File: src/rtl/channel_pkg.sv
// Shared definitions for the Parallel Channel "A" interface: responder tag states,
// status byte bits and the command codes the control unit treats specially.
package channel_pkg;

    typedef enum logic [3:0] {
        ST_IDLE,
        ST_ADDR_IN,
        ST_CMD_WAIT,
        ST_STATUS_IN,
        ST_STATUS_ACK,
        ST_WR_REQ,
        ST_WR_ACK,
        ST_RD_REQ,
        ST_RD_ACK,
        ST_END_STATUS,
        ST_END_ACK
    } tag_state_t;

    localparam logic [7:0] STATUS_DE    = 8'h20;
    localparam logic [7:0] STATUS_CE    = 8'h10;
    localparam logic [7:0] STATUS_CE_DE = STATUS_CE | STATUS_DE;

    localparam logic [7:0] CMD_TEST_IO = 8'h00;
    localparam logic [7:0] CMD_NOP     = 8'h03;

    function automatic logic [7:0] initial_status(input logic [7:0] cmd);
        return (cmd == CMD_NOP) ? STATUS_CE_DE : 8'h00;
    endfunction

endpackage

File: src/rtl/parallel_control_unit.sv
// Device-side responder for Parallel Channel "A": answers selection, presents address,
// status and data on the in-tags, and moves commands/data over AXI-Stream.
module parallel_control_unit
    import channel_pkg::*;
#(
    parameter logic [7:0] DEVICE_ADDRESS = 8'h01
) (
    input  logic       clk,
    input  logic       reset,
    input  logic [7:0] a_bus_out,
    input  logic       a_operational_out,
    input  logic       a_hold_out,
    input  logic       a_select_out,
    input  logic       a_address_out,
    input  logic       a_command_out,
    input  logic       a_service_out,
    input  logic       a_suppress_out,
    output logic [7:0] a_bus_in,
    output logic       a_operational_in,
    output logic       a_address_in,
    output logic       a_status_in,
    output logic       a_service_in,
    output logic       a_select_in,
    output logic       a_request_in,
    output logic       busy,
    output logic [7:0] cmd_tdata,
    output logic       cmd_tvalid,
    output logic [7:0] data_recv_tdata,
    output logic       data_recv_tvalid,
    input  logic       data_recv_tready,
    input  logic [7:0] data_send_tdata,
    input  logic       data_send_tvalid,
    input  logic       data_send_tlast,
    output logic       data_send_tready
);

    tag_state_t state, state_n;
    logic [7:0] rd_byte, rd_byte_n, cmd_n, bus_in_n, recv_data_n;
    logic       held, held_n, last, last_n;
    logic       op_in_n, addr_in_n, status_in_n, service_in_n, select_n;
    logic       cmd_tvalid_n, recv_valid_n, send_tready_n;

    logic unused;
    assign unused = &{1'b0, a_hold_out, a_suppress_out};
    assign a_request_in = 1'b0;

    always_comb begin
        state_n      = state;
        cmd_n        = cmd_tdata;
        rd_byte_n    = rd_byte;
        held_n       = held;
        last_n       = last;
        select_n     = 1'b0;
        cmd_tvalid_n = 1'b0;
        recv_data_n  = data_recv_tdata;
        recv_valid_n = data_recv_tvalid && !data_recv_tready;

        if (!a_operational_out) begin
            state_n = ST_IDLE;
            held_n  = 1'b0;
        end else begin
            case (state)
                ST_IDLE: begin
                    if (a_address_out && a_select_out && a_bus_out == DEVICE_ADDRESS)
                        state_n = ST_ADDR_IN;
                    else
                        select_n = a_select_out && a_address_out;
                end
                ST_ADDR_IN: begin
                    if (a_command_out) begin
                        cmd_n        = a_bus_out;
                        cmd_tvalid_n = 1'b1;
                        state_n      = ST_CMD_WAIT;
                    end
                end
                ST_CMD_WAIT:   if (!a_command_out) state_n = ST_STATUS_IN;
                ST_STATUS_IN:  if (a_service_out) state_n = ST_STATUS_ACK;
                ST_STATUS_ACK: begin
                    if (!a_service_out) begin
                        if (cmd_tdata == CMD_TEST_IO || initial_status(cmd_tdata) != 8'h00)
                            state_n = ST_IDLE;
                        else if (cmd_tdata[0])
                            state_n = ST_WR_REQ;
                        else
                            state_n = ST_RD_REQ;
                    end
                end
                // Service-out only counts once our service-in is up, so a pending byte is never overwritten
                ST_WR_REQ: begin
                    if (a_command_out) begin
                        state_n = ST_END_STATUS;
                    end else if (a_service_out && a_service_in) begin
                        recv_data_n  = a_bus_out;
                        recv_valid_n = 1'b1;
                        state_n      = ST_WR_ACK;
                    end
                end
                ST_WR_ACK: if (!a_service_out) state_n = ST_WR_REQ;
                ST_RD_REQ: begin
                    if (a_command_out) begin
                        held_n  = 1'b0;
                        state_n = ST_END_STATUS;
                    end else if (a_service_out && held) begin
                        held_n  = 1'b0;
                        state_n = ST_RD_ACK;
                    end else if (!held && data_send_tready && data_send_tvalid) begin
                        held_n    = 1'b1;
                        rd_byte_n = data_send_tdata;
                        last_n    = data_send_tlast;
                    end
                end
                ST_RD_ACK:     if (!a_service_out) state_n = last ? ST_END_STATUS : ST_RD_REQ;
                ST_END_STATUS: if (a_status_in && a_service_out) state_n = ST_END_ACK;
                ST_END_ACK:    if (!a_service_out) state_n = ST_IDLE;
                default:       state_n = ST_IDLE;
            endcase
        end

        // Every tag is a function of the state being entered, which gives the one-clock response
        op_in_n       = (state_n != ST_IDLE);
        addr_in_n     = (state_n == ST_ADDR_IN);
        status_in_n   = (state_n == ST_STATUS_IN) ||
                        (state_n == ST_END_STATUS && ((state == ST_END_STATUS && a_status_in) || !a_command_out));
        service_in_n  = (state_n == ST_WR_REQ && !recv_valid_n) || (state_n == ST_RD_REQ && held_n);
        send_tready_n = (state_n == ST_RD_REQ) && !held_n;

        bus_in_n = '0;
        if (addr_in_n)
            bus_in_n = DEVICE_ADDRESS;
        else if (state_n == ST_STATUS_IN)
            bus_in_n = initial_status(cmd_n);
        else if (state_n == ST_END_STATUS && status_in_n)
            bus_in_n = STATUS_CE_DE;
        else if (state_n == ST_RD_REQ && held_n)
            bus_in_n = rd_byte_n;
    end

    always_ff @(posedge clk) begin
        if (reset) begin
            state            <= ST_IDLE;
            rd_byte          <= '0;
            held             <= 1'b0;
            last             <= 1'b0;
            a_bus_in         <= '0;
            a_operational_in <= 1'b0;
            a_address_in     <= 1'b0;
            a_status_in      <= 1'b0;
            a_service_in     <= 1'b0;
            a_select_in      <= 1'b0;
            busy             <= 1'b0;
            cmd_tdata        <= '0;
            cmd_tvalid       <= 1'b0;
            data_recv_tdata  <= '0;
            data_recv_tvalid <= 1'b0;
            data_send_tready <= 1'b0;
        end else begin
            state            <= state_n;
            rd_byte          <= rd_byte_n;
            held             <= held_n;
            last             <= last_n;
            a_bus_in         <= bus_in_n;
            a_operational_in <= op_in_n;
            a_address_in     <= addr_in_n;
            a_status_in      <= status_in_n;
            a_service_in     <= service_in_n;
            a_select_in      <= select_n;
            busy             <= op_in_n;
            cmd_tdata        <= cmd_n;
            cmd_tvalid       <= cmd_tvalid_n;
            data_recv_tdata  <= recv_data_n;
            data_recv_tvalid <= recv_valid_n;
            data_send_tready <= send_tready_n;
        end
    end

endmodule

File: config.mk
export PLATFORM = ihp-sg13g2
export DESIGN_NAME = parallel_control_unit
export DESIGN_NICKNAME = d
export VERILOG_FILES = /design/src/rtl/channel_pkg.sv /design/src/rtl/parallel_control_unit.sv
export SDC_FILE = /design/constraint.sdc
export NUM_CORES = 1
export LEC_CHECK = 0
export BUFFER_PORTS_ARGS = -buffer_cell sg13g2_buf_2
export CAP_MARGIN = 20
export CORE_UTILIZATION = 54
export DETAILED_ROUTE_END_ITERATION = 8
export GPL_ROUTABILITY_DRIVEN = 1
export PLACE_DENSITY = 0.81
export SLEW_MARGIN = 20
export SYNTH_ARGS = -nofsm -noshare
export SYNTH_HDL_FRONTEND = slang
export SYNTH_SLANG_ARGS = --single-unit
File: constraint.sdc
create_clock -name clk -period 1.48 [get_ports clk]
set_clock_uncertainty 0.05 [all_clocks]
set_input_delay 0.074 -clock clk [delete_from_list [all_inputs] [get_ports clk]]
set_output_delay 0.074 -clock clk [all_outputs]
set_load 0.005 [all_outputs]
**After elaboration in Yosys (flattened, before gate mapping)**

Cells that the tools add are included.

- Output and inout port bits: 34
- Input bits: 28
- Flip-flop bits (word level): 46
- Word-level logic and storage cells: 113

- Multiplexer cells: 42
- Eq/ne operators: 18
- Bitwise gates (word level): 5
- Reductions and logical operators: 32

Operators by type and width:

| kind | count |
|---|---|
| 8-bit 2-to-1 mux | 11 |
| 4-bit 2-to-1 mux | 15 |
| 4-bit one-hot mux with 11 select lines | 1 |
| 4-bit by 3-bit == test with 1-bit output (second input constant) | 6 |
| 4-bit == test (second input constant) | 4 |
| 8-bit by 2-bit == test with 1-bit output (second input constant) | 2 |
| 1-bit logical AND | 14 |
| 4-bit by 2-bit == test with 1-bit output (second input constant) | 3 |
| 6-bit 2-to-1 mux | 2 |
| 1-bit 2-to-1 mux | 11 |
| 4-bit by 1-bit == test with 1-bit output (second input constant) | 2 |
| 8-bit by 1-bit == test with 1-bit output (second input constant) | 1 |
| 8-bit logical NOT | 1 |
| 8-bit nonzero test | 1 |
| 1-bit logical NOT | 5 |
| 1-bit inverter | 5 |
| 5-bit AND reduction | 1 |
| 4-bit logical NOT | 1 |
| 1-bit logical OR | 4 |
| 4-bit AND reduction | 1 |
| 4-bit nonzero test | 1 |
| 4-bit OR reduction | 1 |
| 3-bit 2-to-1 mux | 1 |
| 3-bit OR reduction | 1 |
| 2 further kinds | 2 |

**Depth between registers and ports, before layout**

Gate-level depths: netlist of the first run.

- Depth after elaboration: 15
- Depth in mapped cells: 8
- Gate-level depth less buffers: 6

**Worst setup path before layout of the first run**

Ideal clock, no wire load.

- Kind: reg2reg
- Start point: register cmd_tdata[4]
- End point: register a_bus_in[4]
- Period minus slack after synthesis: 1.374 ns
- Setup slack: 0.106 ns
- Arrival: 1.185 ns
- Library setup time: 0.139 ns
- Data required time: 1.291 ns
- Path buffers: 0
- Cell stages (with the launch flop): 7
- Cell sequence: dfrbpq_1 nor4_2 nand4_1 a221oi_1 nand4_1 mux2_1 a221oi_1

- Longest elaborated chain between the ends: 14
- Elaborated cells between the ends (all ways): 26
- Those cells by class: eq/ne: 6; mux: 12; reduce/logical: 8

Ends and longest elaborated chain:

| what | RTL line | text |
|---|---|---|
| start, declared | parallel_control_unit.sv:26 | `output logic [7:0] cmd_tdata,` |
| start signal, assigned | parallel_control_unit.sv:168 | `cmd_tdata <= cmd_n;` |
| 8-bit by 2-bit == test with 1-bit output | channel_pkg.sv:27 | `return (cmd == CMD_NOP) ? STATUS_CE_DE : 8'h00;` |
| 6-bit 2-to-1 mux | channel_pkg.sv:27 |  |
| 8-bit nonzero test | parallel_control_unit.sv:80 | `if (cmd_tdata == CMD_TEST_IO \|\| initial_status(cmd_tdata) != 8'h00)` |
| 1-bit logical OR | parallel_control_unit.sv:80 |  |
| 3-bit 2-to-1 mux | parallel_control_unit.sv:80 |  |
| 4-bit 2-to-1 mux | parallel_control_unit.sv:79 | `if (!a_service_out) begin` |
| 4-bit one-hot mux with 11 select lines | parallel_control_unit.sv:62 | `case (state)` |
| 4-bit 2-to-1 mux | parallel_control_unit.sv:58 | `if (!a_operational_out) begin` |
| 4-bit == test | parallel_control_unit.sv:123, parallel_control_unit.sv:132 |  |
| 1-bit logical AND | parallel_control_unit.sv:123 | `(state_n == ST_END_STATUS && ((state == ST_END_STATUS && a_status_in) \|\| !a_command_out));` |
| 1-bit logical OR | parallel_control_unit.sv:122 | `status_in_n = (state_n == ST_STATUS_IN) \|\|` |
| 1-bit logical AND | parallel_control_unit.sv:132 | `else if (state_n == ST_END_STATUS && status_in_n)` |
| 8-bit 2-to-1 mux | parallel_control_unit.sv:132 |  |
| 8-bit 2-to-1 mux | parallel_control_unit.sv:130 | `else if (state_n == ST_STATUS_IN)` |
| end signal, assigned | parallel_control_unit.sv:161 | `a_bus_in <= bus_in_n;` |
| end, declared | parallel_control_unit.sv:18 | `output logic [7:0] a_bus_in,` |

Parallel ways exist; a longest one is shown, timed or not.
A chain may end at the register's enable or synchronous reset.

**Worst setup path after layout of the first run**

- Start point: register cmd_tdata[4]
- End point: register a_bus_in[0]

- Longest elaborated chain between the ends: 15
- Elaborated cells between the ends (all ways): 21
- Those cells by class: eq/ne: 5; mux: 9; reduce/logical: 7

Ends and longest elaborated chain:

| what | RTL line | text |
|---|---|---|
| 8-bit by 2-bit == test with 1-bit output | channel_pkg.sv:27 |  |
| 6-bit 2-to-1 mux | channel_pkg.sv:27 |  |
| 8-bit nonzero test | parallel_control_unit.sv:80 |  |
| 1-bit logical OR * | parallel_control_unit.sv:80 |  |
| 3-bit 2-to-1 mux * | parallel_control_unit.sv:80 |  |
| 4-bit 2-to-1 mux * | parallel_control_unit.sv:79 |  |
| 4-bit one-hot mux with 11 select lines * | parallel_control_unit.sv:62 |  |
| 4-bit 2-to-1 mux * | parallel_control_unit.sv:58 |  |
| 4-bit == test | parallel_control_unit.sv:123, parallel_control_unit.sv:132 |  |
| 1-bit logical AND | parallel_control_unit.sv:123 |  |
| 1-bit logical OR | parallel_control_unit.sv:122 |  |
| 1-bit logical AND | parallel_control_unit.sv:132 |  |
| 8-bit 2-to-1 mux | parallel_control_unit.sv:132 |  |
| 8-bit 2-to-1 mux | parallel_control_unit.sv:130 |  |
| 1-bit 2-to-1 mux * | parallel_control_unit.sv:128 | `if (addr_in_n)` |

Mark *: on every way between the ends. The rest lies on a longest branch, timed or not.

==> results of run 1 <==
[synthesized netlist by cell type (2+ instances only)]
cell type  instances  area, um^2
a21oi_1           21         191
a221oi_1           5        72.6
a22oi_1            2        21.7
and2_1             5        45.4
and4_1             6        87.1
buf_1             12        87.1
buf_4              2        29.0
dfrbpq_1          46        2250
inv_1             13        70.8
mux2_1            14         254
nand2_1           32         232
nand2b_1          17         154
nand3_1            8        72.6
nand4_1           10         109
nor2_1            18         131
nor2b_1           13         118
nor3_1             5        45.4
nor4_1             6        65.3
nor4_2             2        43.5
o21ai_1            8        72.6
[cell type report]
cell class	instances	area share
multi-input cells	180	0.323
clock buffers	9	0.0224
repair buffers	121	0.195
flip-flops and latches	46	0.387
inverters	13	0.0124
clock inverters	2	0.00186
tie cells	47	0.0584
[worst max-delay path, cell delays in order (launching register included)]
cell      delay (ns)
dfrbpq_2        0.19
nor4_2          0.17
nand4_1         0.14
a221oi_1        0.26
buf_2           0.15
and3_1          0.14
nand4_1         0.16
o21ai_1         0.06
[state kept, by name, summed over array words and instances, names as in the netlist, 4 cells and up]
register	flops
a_bus_in	8
cmd_tdata	8
state	4
rd_byte	8
data_recv_tdata	8
[routing by layer]
| layer | share of wire | vias to the layer above |
|---|---|---|
| Metal1 | - | 1195 |
| Metal2 | 0.55 | 1045 |
| Metal3 | 0.37 | 114 |
| Metal4 | 0.080 | 2 |
| Metal5 | 0.00043 | - |
[cell usage in the layout, fill, tap and decap left out, types with 2 or more instances in the layout]
cell type      count
nor2b_1           10
mux2_1            14
and4_1             5
nor3_1             5
a22oi_1            2
nand3_1            8
buf_1             38
dfrbpq_1          41
and4_2             2
nand4_1           10
nor2b_2            3
and2_1             5
buf_4             12
nor4_2             5
buf_2             68
a221oi_1           5
dlygate4sd3_1     11
tiehi             46
o21ai_1            8
a21oi_1           21
dfrbpq_2           5
nor2_1            18
inv_1             14
nand2b_1          16
nand2_1           29
nand2_2            3
nor4_1             3
[power breakdown]
part           internal, W  switching (W)
logic            0.0000429      0.0000501
clock network     0.000227       0.000257
registers          0.00168    0.000000105
total              0.00195       0.000307
[metrics by stage]
stage	cell area [um^2]	total power, W	cells	util	hold WS [ns]
after floorplan	4620	0.00173	301	-	0.120
after global placement	5280	0.00177	378	0.684	0.199
after detailed placement	5280	0.00177	378	0.684	0.214
after CTS	5610	0.00227	401	0.727	0.0266
after global routing	5840	0.00232	418	0.757	0.0230
final	5840	0.00226	418	0.757	0.0377
[what timing repair did]
| action | CTS | global route |
|---|---|---|
| hold buffers | 11 | 0 |
| gates resized for setup | 2 | 23 |
| pin swaps | 1 | 16 |
| setup buffers | 1 | 18 |
| endpoints found under the setup margin | 2 | 17 |
| hold endpoints to repair | 20 | 0 |
[logic make-up after synthesis]
family / after synthesis
buffers and inverters: 28
other: 2
AND/OR/NAND/NOR: 128
XOR/XNOR: 1
multiplexers: 14
flip-flops: 46
AO/OA/AOI/OAI: 37
[path summary, 6_finish.rpt]
check / end / slack (ns) / cells past startpoint
worst min register to register: data_recv_tdata[4] / 0.26 / 2
worst max-delay path: a_bus_in[0] / 0.03 / 7
worst max register to register: a_bus_in[0] / 0.03 / 7
worst min-delay path: a_bus_in[0] / 0.04 / 3
==> key figures, run 1 <==
Synthesis
  – Seq cells post-synth: 46
  – Ys Warns: 1
  – Largest family of logic cells by synthesized area: simple AND/OR/NAND/NOR gates
  – Xor/xnor cell area share of the yosys netlist: 0.00338
  – Post-Syn Instances: 256
  – Register area share after synthesis: 0.525
  – Post-synthesis mux area share: 0.0592
  – Distinct cells, synth: 31
  – Syn_area_per_cell: 16.8 um^2
  – Post-Syn Area: 4290 um^2
  – Simple logic cell fraction of the synthesized area: 0.276
  – Main synth FF type: dfrbpq_1
  – Compound-Gate Fraction of Synth Area: 0.0867

Cells and area
  – Share of cells above drive strength 1: 0.246
  – Area Overhead vs Synth: 36.3%
  – Nets@finish: 446
  – Layout fillers: 350
  – Multi-input gate area: 1890 um^2
  – Register area: 2260 um^2
  – ANT cells: 0

Timing
  – Max-fanout violation count: 0
  – Setup TNS: 0 ns
  – Setup-failing EPs final: 0
  – Max-slew violations: 0
  – RSZ-0062 raised after global routing: yes
  – Final Hold Fails: 0
  – Fmax: 0.688 GHz
  – Tightest Pin Transition: 0.237 ns
  – Fin crit share: 0.981
  – Fin crit period: 1.45 ns
  – Max transition margin: 0.905
  – Final WS setup: 0.0276 ns

Status
  – Status: complete, no violations

Worst setup path
  – RR Startpoint: cmd_tdata[4]
  – WS Path Type: register to register
  – Crit path max fanout: 3
  – CP Capture Type: register
  – Element type at the critical path start: register
  – Worst EP required: 1.53 ns
  – CP startpoint: cmd_tdata[4]
  – Critical Path AT: 1.50 ns

Power
  – Peak supply drop: 5.57 mV
  – Pwr/cell area: 386 nW/um^2
  – Lkg Pwr: 149 nW

GRT
  – Pin count of the biggest net entering global routing: 9
  – Metal4 Use GR: 0.00213
  – Metal3 GRT Util: 0.108
  – Total grt overflow: 0
  – Metal2 Track Usage GR: 0.235
  – Initial antenna violation count: 0
  – Vias in the first global route: 2161
  – GRT Total Usage: 0.0819
  – First-pass GRT wire length: 14.1 mm
  – Gr busiest metal: Metal2

Clocking
  – Clock sink count: 46
  – # H-tree levels: 3
  – TritonCTS buffer count: 9
  – Worst skew pair latency: 0.23 ns
  – Clock buffer depth: 2
  – TritonCTS clock tree: built
  – Clk slew on worst S/H paths: 0.04 ns
  – Root Buffer: buf_4

Placed design
  – IO Port Bufs: 58
  – Hpwl dp: 7.14 mm
  – Setup WS pre-CTS: -0.0114 ns
  – Placer Congestion: 0.507

Drt
  – Routed len/inst: 22.4 um
  – Via count: 2356
  – Post-DRT Antenna Nets: 0
  – DR pass1 iterations: 4
  – Metal3 WL post-DR: 3.50 mm
  – Wire length on Metal2: 5.12 mm
  – WL final: 9.37 mm
  – WL Metal4: 749 um
  – DRC viols: 0
  – Post-DR vias/cell: 5.64
  – Initial DRC Count: 135

Die
  – Core ar.: 7720 um^2
  – Row Count: 23
  – Well Taps: 0
  – Die width: 124 um
  – Initial core utilization: 0.556
  – Die ar.: 15400 um^2
  – Die Ht: 124 um
  – I/O pin count: 62

Worst hold path
  – HP Class: input port to register
  – Hold Crit Start: a_operational_out

Run
  – Number of max-cap violations: 0
(Power assumes the default switching activity.)
==> inputs of run 2 (changes only) <==
- CELL_PAD_IN_SITES_DETAIL_PLACEMENT: default -> 1
- CELL_PAD_IN_SITES_GLOBAL_PLACEMENT: default -> 2
- CORE_UTILIZATION: 54 -> 35
- PLACE_DENSITY: 0.81 -> default
- PLACE_DENSITY_LB_ADDON: default -> 0.1
- TNS_END_PERCENT: default -> 50
==> run 2 against run 1 <==
  * The flow now finishes with violations (negative setup slack)
  * Worst setup slack lost 0.15 ns
  * Fmax shrank 9.3%
  * Non-clock buffer count grew 31
  * Clock-buffer cell count is the same
  * Cell count grew 7.4%
  * Critical endpoint is now a_bus_in[4]
==> key figures, run 2 (synthesis results as in run 1) <==
Timing
  – Hold Slack: 0.0363 ns (-0.00141 ns)
  – Final WS setup: -0.121 ns (-0.149 ns)
  – Fmax: 0.625 GHz (-9.3%)
  – RSZ-0062 raised after global routing: yes
  – Tightest Pin Transition: 0.255 ns (+0.0184 ns)
  – Max-slew violations: 0 (unchanged)
  – Max transition margin: 0.898 (-0.00732)
  – Final Hold Fails: 0 (unchanged)
  – Setup TNS: -0.730 ns (-0.730 ns)
  – Setup-failing EPs final: 11 (+11)
  – Fin crit period: 1.60 ns (+0.149 ns)
  – Fin crit share: 1.08 (+0.101)
  – Max-fanout violation count: 0 (unchanged)

Power
  – Clock share of power: 0.220 (+0.005)
  – Logic pwr share: 0.041 (about the same)
  – Lkg Pwr: 341 nW (+130%)
  – Switch share: 0.143 (+0.00667)
  – Sequential power share: 0.739 (-0.005)
  – Pwr/cell area: 377 nW/um^2 (-2.3%)
  – Peak supply drop: 7.02 mV (+26%)
  – Internal cell power: 0.00195 W (-0.14%)
  – Sw power: 0.000325 W (+5.6%)

GRT
  – Initial antenna violation count: 0 (unchanged)
  – Total grt overflow: 0 (unchanged)
  – Pin count of the biggest net entering global routing: 9 (unchanged)
  – First-pass GRT wire length: 16.6 mm (+18%)
  – Vias in the first global route: 2537 (+17%)
  – GRT Total Usage: 0.0696 (-0.0123)

Die
  – I/O pin count: 62 (unchanged)
  – Die ar.: 21200 um^2 (+38%)
  – Die Ht: 146 um (+17%)
  – Initial core utilization: 0.367 (-0.189)
  – Row Count: 28 (+22%)
  – Well Taps: 0 (unchanged)
  – Core ar.: 11700 um^2 (+51%)
  – Die width: 146 um (+17%)

Cells and area
  – Share of cells above drive strength 1: 0.225 (-0.0215)
  – Final instance area: 6020 um^2 (+3.1%)
  – Nets@finish: 477 (+7.0%)
  – Finished Layout Cells: 449 (+7.4%)
  – ANT cells: 0 (unchanged)
  – Commonest cells after routing, fill and taps aside: buf_2 (70), buf_1 (70), tiehi (46)
  – Area Overhead vs Synth: 40.4%

Drt
  – Post-DRT Antenna Nets: 0 (unchanged)
  – WL final: 10.6 mm (+13%)
  – Via count: 2315 (-1.7%)
  – DR pass1 iterations: 4 (unchanged)
  – DRC viols: 0 (unchanged)
  – Routed len/inst: 23.7 um (+5.6%)
  – Initial DRC Count: 120 (-11%)
  – Post-DR vias/cell: 5.16 (-8.5%)

Worst setup path
  – FF-to-FF setup slack: -0.12 ns (-0.15 ns)
  – Element type at the critical path start: register
  – Worst EP required: 1.50 ns (-0.03 ns)
  – R2r worst-path depth: 7 (unchanged)
  – Critical Path AT: 1.63 ns (+0.13 ns)
  – WS Path Type: register to register
  – CP Capture Type: register
  – Crit path max fanout: 4 (+1)
  – RR Startpoint: cmd_tdata[7]
  – Worst r2r dst: a_bus_in[4]

Clocking
  – Clock sink count: 46 (unchanged)
  – TritonCTS clock tree: built
  – Clock buffer depth: 2 (unchanged)
  – Worst skew pair latency: 0.23 ns (about the same)
  – Clk slew on worst S/H paths: 0.05 ns (about the same)
  – # H-tree levels: 3 (unchanged)
  – Root Buffer: buf_4
  – TritonCTS buffer count: 9 (unchanged)

Worst hold path
  – Hold path depth: 3 (unchanged)
  – Hold Crit Start: a_operational_out
  – Worst Hold Endpoint: a_bus_in[0]
  – HP Class: input port to register

Placed design
  – Dpl cells: 400 (+5.8%)
  – IO Port Bufs: 58 (unchanged)
  – Hpwl dp: 8.02 mm (+12%)
  – Placer Congestion: 0.481 (-5.2%)
  – DP Area: 5440 um^2 (+3.1%)

Run
  – Number of max-cap violations: 0 (unchanged)

Status
  – Status: finished, violations left
  – Failing checks: negative setup slack
-- run 2: worst max-delay path by stage --
stage	to	startpoint	cells after the start
6_report	a_bus_in[4]	cmd_tdata[7]	7
5_1_grt	a_bus_in[4]	cmd_tdata[4]	7
4_1_cts	a_bus_in[4]	cmd_tdata[4]	7
3_5_place_dp	a_bus_in[4]	state[2]	7
3_3_place_gp	a_bus_in[4]	state[1]	7
2_1_floorplan	a_bus_in[4]	cmd_tdata[4]	6
-- run 2: area by class of cell --
| type | count | area, um^2 |
|---|---|---|
| clock buffer | 9 | 131 |
| clock inverter | 2 | 10.9 |
| fill | 827 | 5660 |
| inverter | 13 | 72.6 |
| multi-input combinational | 180 | 1870 |
| sequential | 46 | 2260 |
| tie | 47 | 341 |
| timing repair buffer | 152 | 1330 |
-- run 2: timing repair --
action / CTS / global route
resized for setup: 7 / 11
hold buffers: 9 / 0
pin swaps: 11 / 19
endpoints found under the setup margin: 9 / 20
hold endpoints to repair: 13 / 0
setup buffers: 18 / 12
-- run 2: metal layers --
| layer | vias up | track usage | wire [um] |
|---|---|---|---|
| Metal5 | - | 0 | 0 |
| Metal4 | 0 | 0 | 135 |
| Metal3 | 28 | 0.104 | 4330 |
| Metal2 | 1023 | 0.184 | 6170 |
| Metal1 | 1264 | - | - |
-- run 2: critical path, stage by stage, from the launching register on --
cell and delay [ns]:
dfrbpq_2 0.20, nor4_2 0.24, buf_1 0.13, nand2_1 0.05, o21ai_1 0.17, nand4_1 0.25, mux2_1 0.20, a221oi_1 0.17
-- run 2: metrics by stage --
step,total power [W],utilization,setup slack [ns]
2_1_floorplan,0.00173,-,0.106
4_1_cts,0.00229,0.504,-0.0381
3_3_place_gp,0.00177,0.466,-0.0129
5_1_grt,0.00235,0.516,-0.209
6_report,0.00227,0.516,-0.121
3_5_place_dp,0.00177,0.466,-0.0560
-- run 2: power by group through the flow --
stage	registers, W	clock network (W)	logic [W]
after CTS	0.00168	0.000529	0.0000896
after floorplan	0.00170	0	0.0000352
final	0.00168	0.000500	0.0000928
after detailed placement	0.00170	0	0.0000751
after global placement	0.00170	0	0.0000738
after global routing	0.00167	0.000575	0.000104
==> inputs of run 3 (changes only) <==
- CORE_UTILIZATION: 35 -> 24
==> run 3 against run 2 <==
  * The run still ends with negative setup slack unresolved
  * Clock-buffer cell count unchanged
  * Global-route usage down 1.5 points
  * Wire length up 3.0%
  * First-iteration DRC count down 47%
  * Critical path depth up 1
  * Critical endpoint is now a_bus_in[0]
  * Largest power group unchanged
==> key figures, run 3 (synthesis results as in run 1) <==
GRT
  – GRT Total Usage: 0.0544 (-0.0151)
  – Metal3 GRT Util: 0.0881 (-0.0157)
  – Vias in the first global route: 2534 (-0.12%)
  – First-pass GRT wire length: 17.1 mm (+2.7%)
  – Total grt overflow: 0 (unchanged)
  – Metal2 Track Usage GR: 0.135 (-0.0496)
  – Initial antenna violation count: 0 (unchanged)
  – Metal4 Use GR: 0 (unchanged)
  – Pin count of the biggest net entering global routing: 9 (unchanged)
  – Gr busiest metal: Metal2

Drt
  – Initial DRC Count: 64 (-47%)
  – WL final: 11.0 mm (+3.0%)
  – Post-DRT Antenna Nets: 0 (unchanged)
  – Routed len/inst: 24.5 um (+3.3%)
  – DR pass1 iterations: 4 (unchanged)
  – DRC viols: 0 (unchanged)
  – Post-DR vias/cell: 5.10 (-1.1%)
  – Via count: 2284 (-1.3%)

Power
  – Clock share of power: 0.225 (+0.005)
  – Logic pwr share: 0.040 (about the same)
  – Internal cell power: 0.00194 W (-0.14%)
  – Pwr/cell area: 377 nW/um^2 (+0.12%)
  – Sw power: 0.000336 W (+3.5%)
  – Sequential power share: 0.736 (-0.003)
  – Switch share: 0.147 (+0.00439)
  – Peak supply drop: 2.61 mV (-63%)
  – Lkg Pwr: 674 nW (+97%)

Clocking
  – Worst skew pair latency: 0.23 ns (about the same)
  – Clk slew on worst S/H paths: 0.05 ns (about the same)
  – # H-tree levels: 3 (unchanged)
  – TritonCTS buffer count: 9 (unchanged)
  – Clock sink count: 46 (unchanged)
  – Root Buffer: buf_4
  – Clock buffer depth: 2 (unchanged)
  – TritonCTS clock tree: built

Timing
  – Fin crit period: 1.49 ns (-0.114 ns)
  – Fmax: 0.672 GHz (+7.7%)
  – Setup TNS: -0.00714 ns (+0.723 ns)
  – Final Hold Fails: 0 (unchanged)
  – RSZ-0062 raised after global routing: yes
  – Tightest Pin Transition: 0.247 ns (-0.00858 ns)
  – Max-fanout violation count: 0 (unchanged)
  – Max transition margin: 0.902 (+0.00342)
  – Max-slew violations: 0 (unchanged)
  – Final WS setup: -0.00714 ns (+0.114 ns)
  – Fin crit share: 1.00 (-0.0771)
  – Setup-failing EPs final: 1 (-10)

Worst hold path
  – Hold path depth: 4 (+1)
  – Hold Crit Start: a_bus_out[3]
  – Worst Hold Endpoint: data_recv_tdata[3]
  – HP Class: input port to register

Cells and area
  – Nets@finish: 476 (-0.21%)
  – Final instance area: 6040 um^2 (+0.27%)
  – Finished Layout Cells: 448 (-0.22%)
  – Layout fillers: 1271 (+54%)
  – Share of cells above drive strength 1: 0.250 (+0.0251)
  – Commonest non-fill, non-tap cell in the layout: buf_2
  – ANT cells: 0 (unchanged)
  – Commonest cells after routing, fill and taps aside: buf_2 (73), buf_1 (69), tiehi (46)
  – Util after Layout: 0.353 (-0.162)
  – Area Overhead vs Synth: 40.8%

Placed design
  – IO Port Bufs: 58 (unchanged)
  – Placer Congestion: 0.498 (+3.5%)
  – DP Area: 5530 um^2 (+1.5%)
  – Dpl cells: 411 (+2.8%)
  – Setup WS pre-CTS: -0.0441 ns (+0.0119 ns)
  – Hpwl dp: 8.74 mm (+9.1%)

Worst setup path
  – Critical Path AT: 1.54 ns (-0.09 ns)
  – FF-to-FF setup slack: -0.007 ns (+0.11 ns)
  – R2r worst-path depth: 8 (+1)
  – CP Capture Type: register
  – Worst r2r dst: a_bus_in[0]
  – WS Path Type: register to register
  – Cell Chain, Critical Path: nor4_2 > nand4_1 > a221oi_1 > buf_2 > buf_1 > and3_1 > nand4_1 > o21ai_1
  – RR Startpoint: cmd_tdata[4]
  – Crit path max fanout: 4 (unchanged)
  – Element type at the critical path start: register
  – Cell mode on critical path: nand4_1
  – Worst EP required: 1.53 ns (+0.03 ns)
  – CP startpoint: cmd_tdata[4]
  – Slowest cell on the critical path: nor4_2
  – Crit path largest cell delay: 0.21 ns (-0.04 ns)

Die
  – Well Taps: 0 (unchanged)
  – Die Ht: 169 um (+16%)
  – Die width: 169 um (+16%)
  – Die ar.: 28500 um^2 (+34%)
  – Initial core utilization: 0.251 (-0.116)
  – I/O pin count: 62 (unchanged)
  – Core ar.: 17100 um^2 (+46%)
  – Row Count: 34 (+21%)

Status
  – Status: finished, violations left
  – Failing checks: negative setup slack

Run
  – Number of max-cap violations: 0 (unchanged)
run 3: changes by cell type in the layout (fill, tap and decap cells not counted), sizes merged:
cell and change:
buf +2, dlygate4sd3 -3
run 3: metrics by stage:
step	hold slack, ns	total power [W]
global route	0.0239	0.00239
finish	0.0420	0.00228
detailed placement	0.203	0.00178
CTS	0.0317	0.00231
floorplan	0.120	0.00173
global placement	0.202	0.00178
run 3: how the worst max path moves through the flow:
| stage | endpoint |
|---|---|
| 6_report | a_bus_in[0] |
| 5_1_grt | a_bus_in[0] |
| 4_1_cts | a_bus_in[0] |
| 3_5_place_dp | a_bus_in[0] |
| 3_3_place_gp | a_bus_in[0] |
| 2_1_floorplan | a_bus_in[4] |
run 3: what timing repair did:
| action | 4_1_cts | 5_1_grt |
|---|---|---|
| resized for setup | 8 | 24 |
| hold buffers | 6 | 0 |
| endpoints found under the hold margin | 8 | 0 |
| pin swaps | 4 | 18 |
| setup endpoints to repair | 9 | 23 |
| setup buffers | 7 | 15 |
| gates cloned | 0 | 0 |
run 3: per-layer routing:
metal | share of wire | wire length (um)
Metal2 | 0.54 | 5890
Metal3 | 0.45 | 4890
Metal4 | 0.016 | 178
Metal5 | 0 | 0
run 3: power by group through the flow:
stage | clock [W] | combinational, W | sequential [W]
6_report | 0.000512 | 0.0000904 | 0.00168
3_5_place_dp | 0 | 0.0000786 | 0.00170
4_1_cts | 0.000546 | 0.0000887 | 0.00167
3_3_place_gp | 0 | 0.0000795 | 0.00170
5_1_grt | 0.000612 | 0.000103 | 0.00167
2_1_floorplan | 0 | 0.0000352 | 0.00170
run 3: area by class of cell:
type	count	area, um^2	share of cell area
clock buffer	9	131	0.0216
clock inverter	2	10.9	0.00180
inverter	13	72.6	0.0120
multi-input combinational	180	1910	0.316
sequential	46	2260	0.375
tie	47	341	0.0565
timing repair buffer	151	1310	0.217
run 3: critical path, delay by kind of cell, from the launching register on:
family,cells,cell delay (ns)
compound gates,2,0.23
buf+inv,2,0.22
flops,1,0.19
simple gates,4,0.65
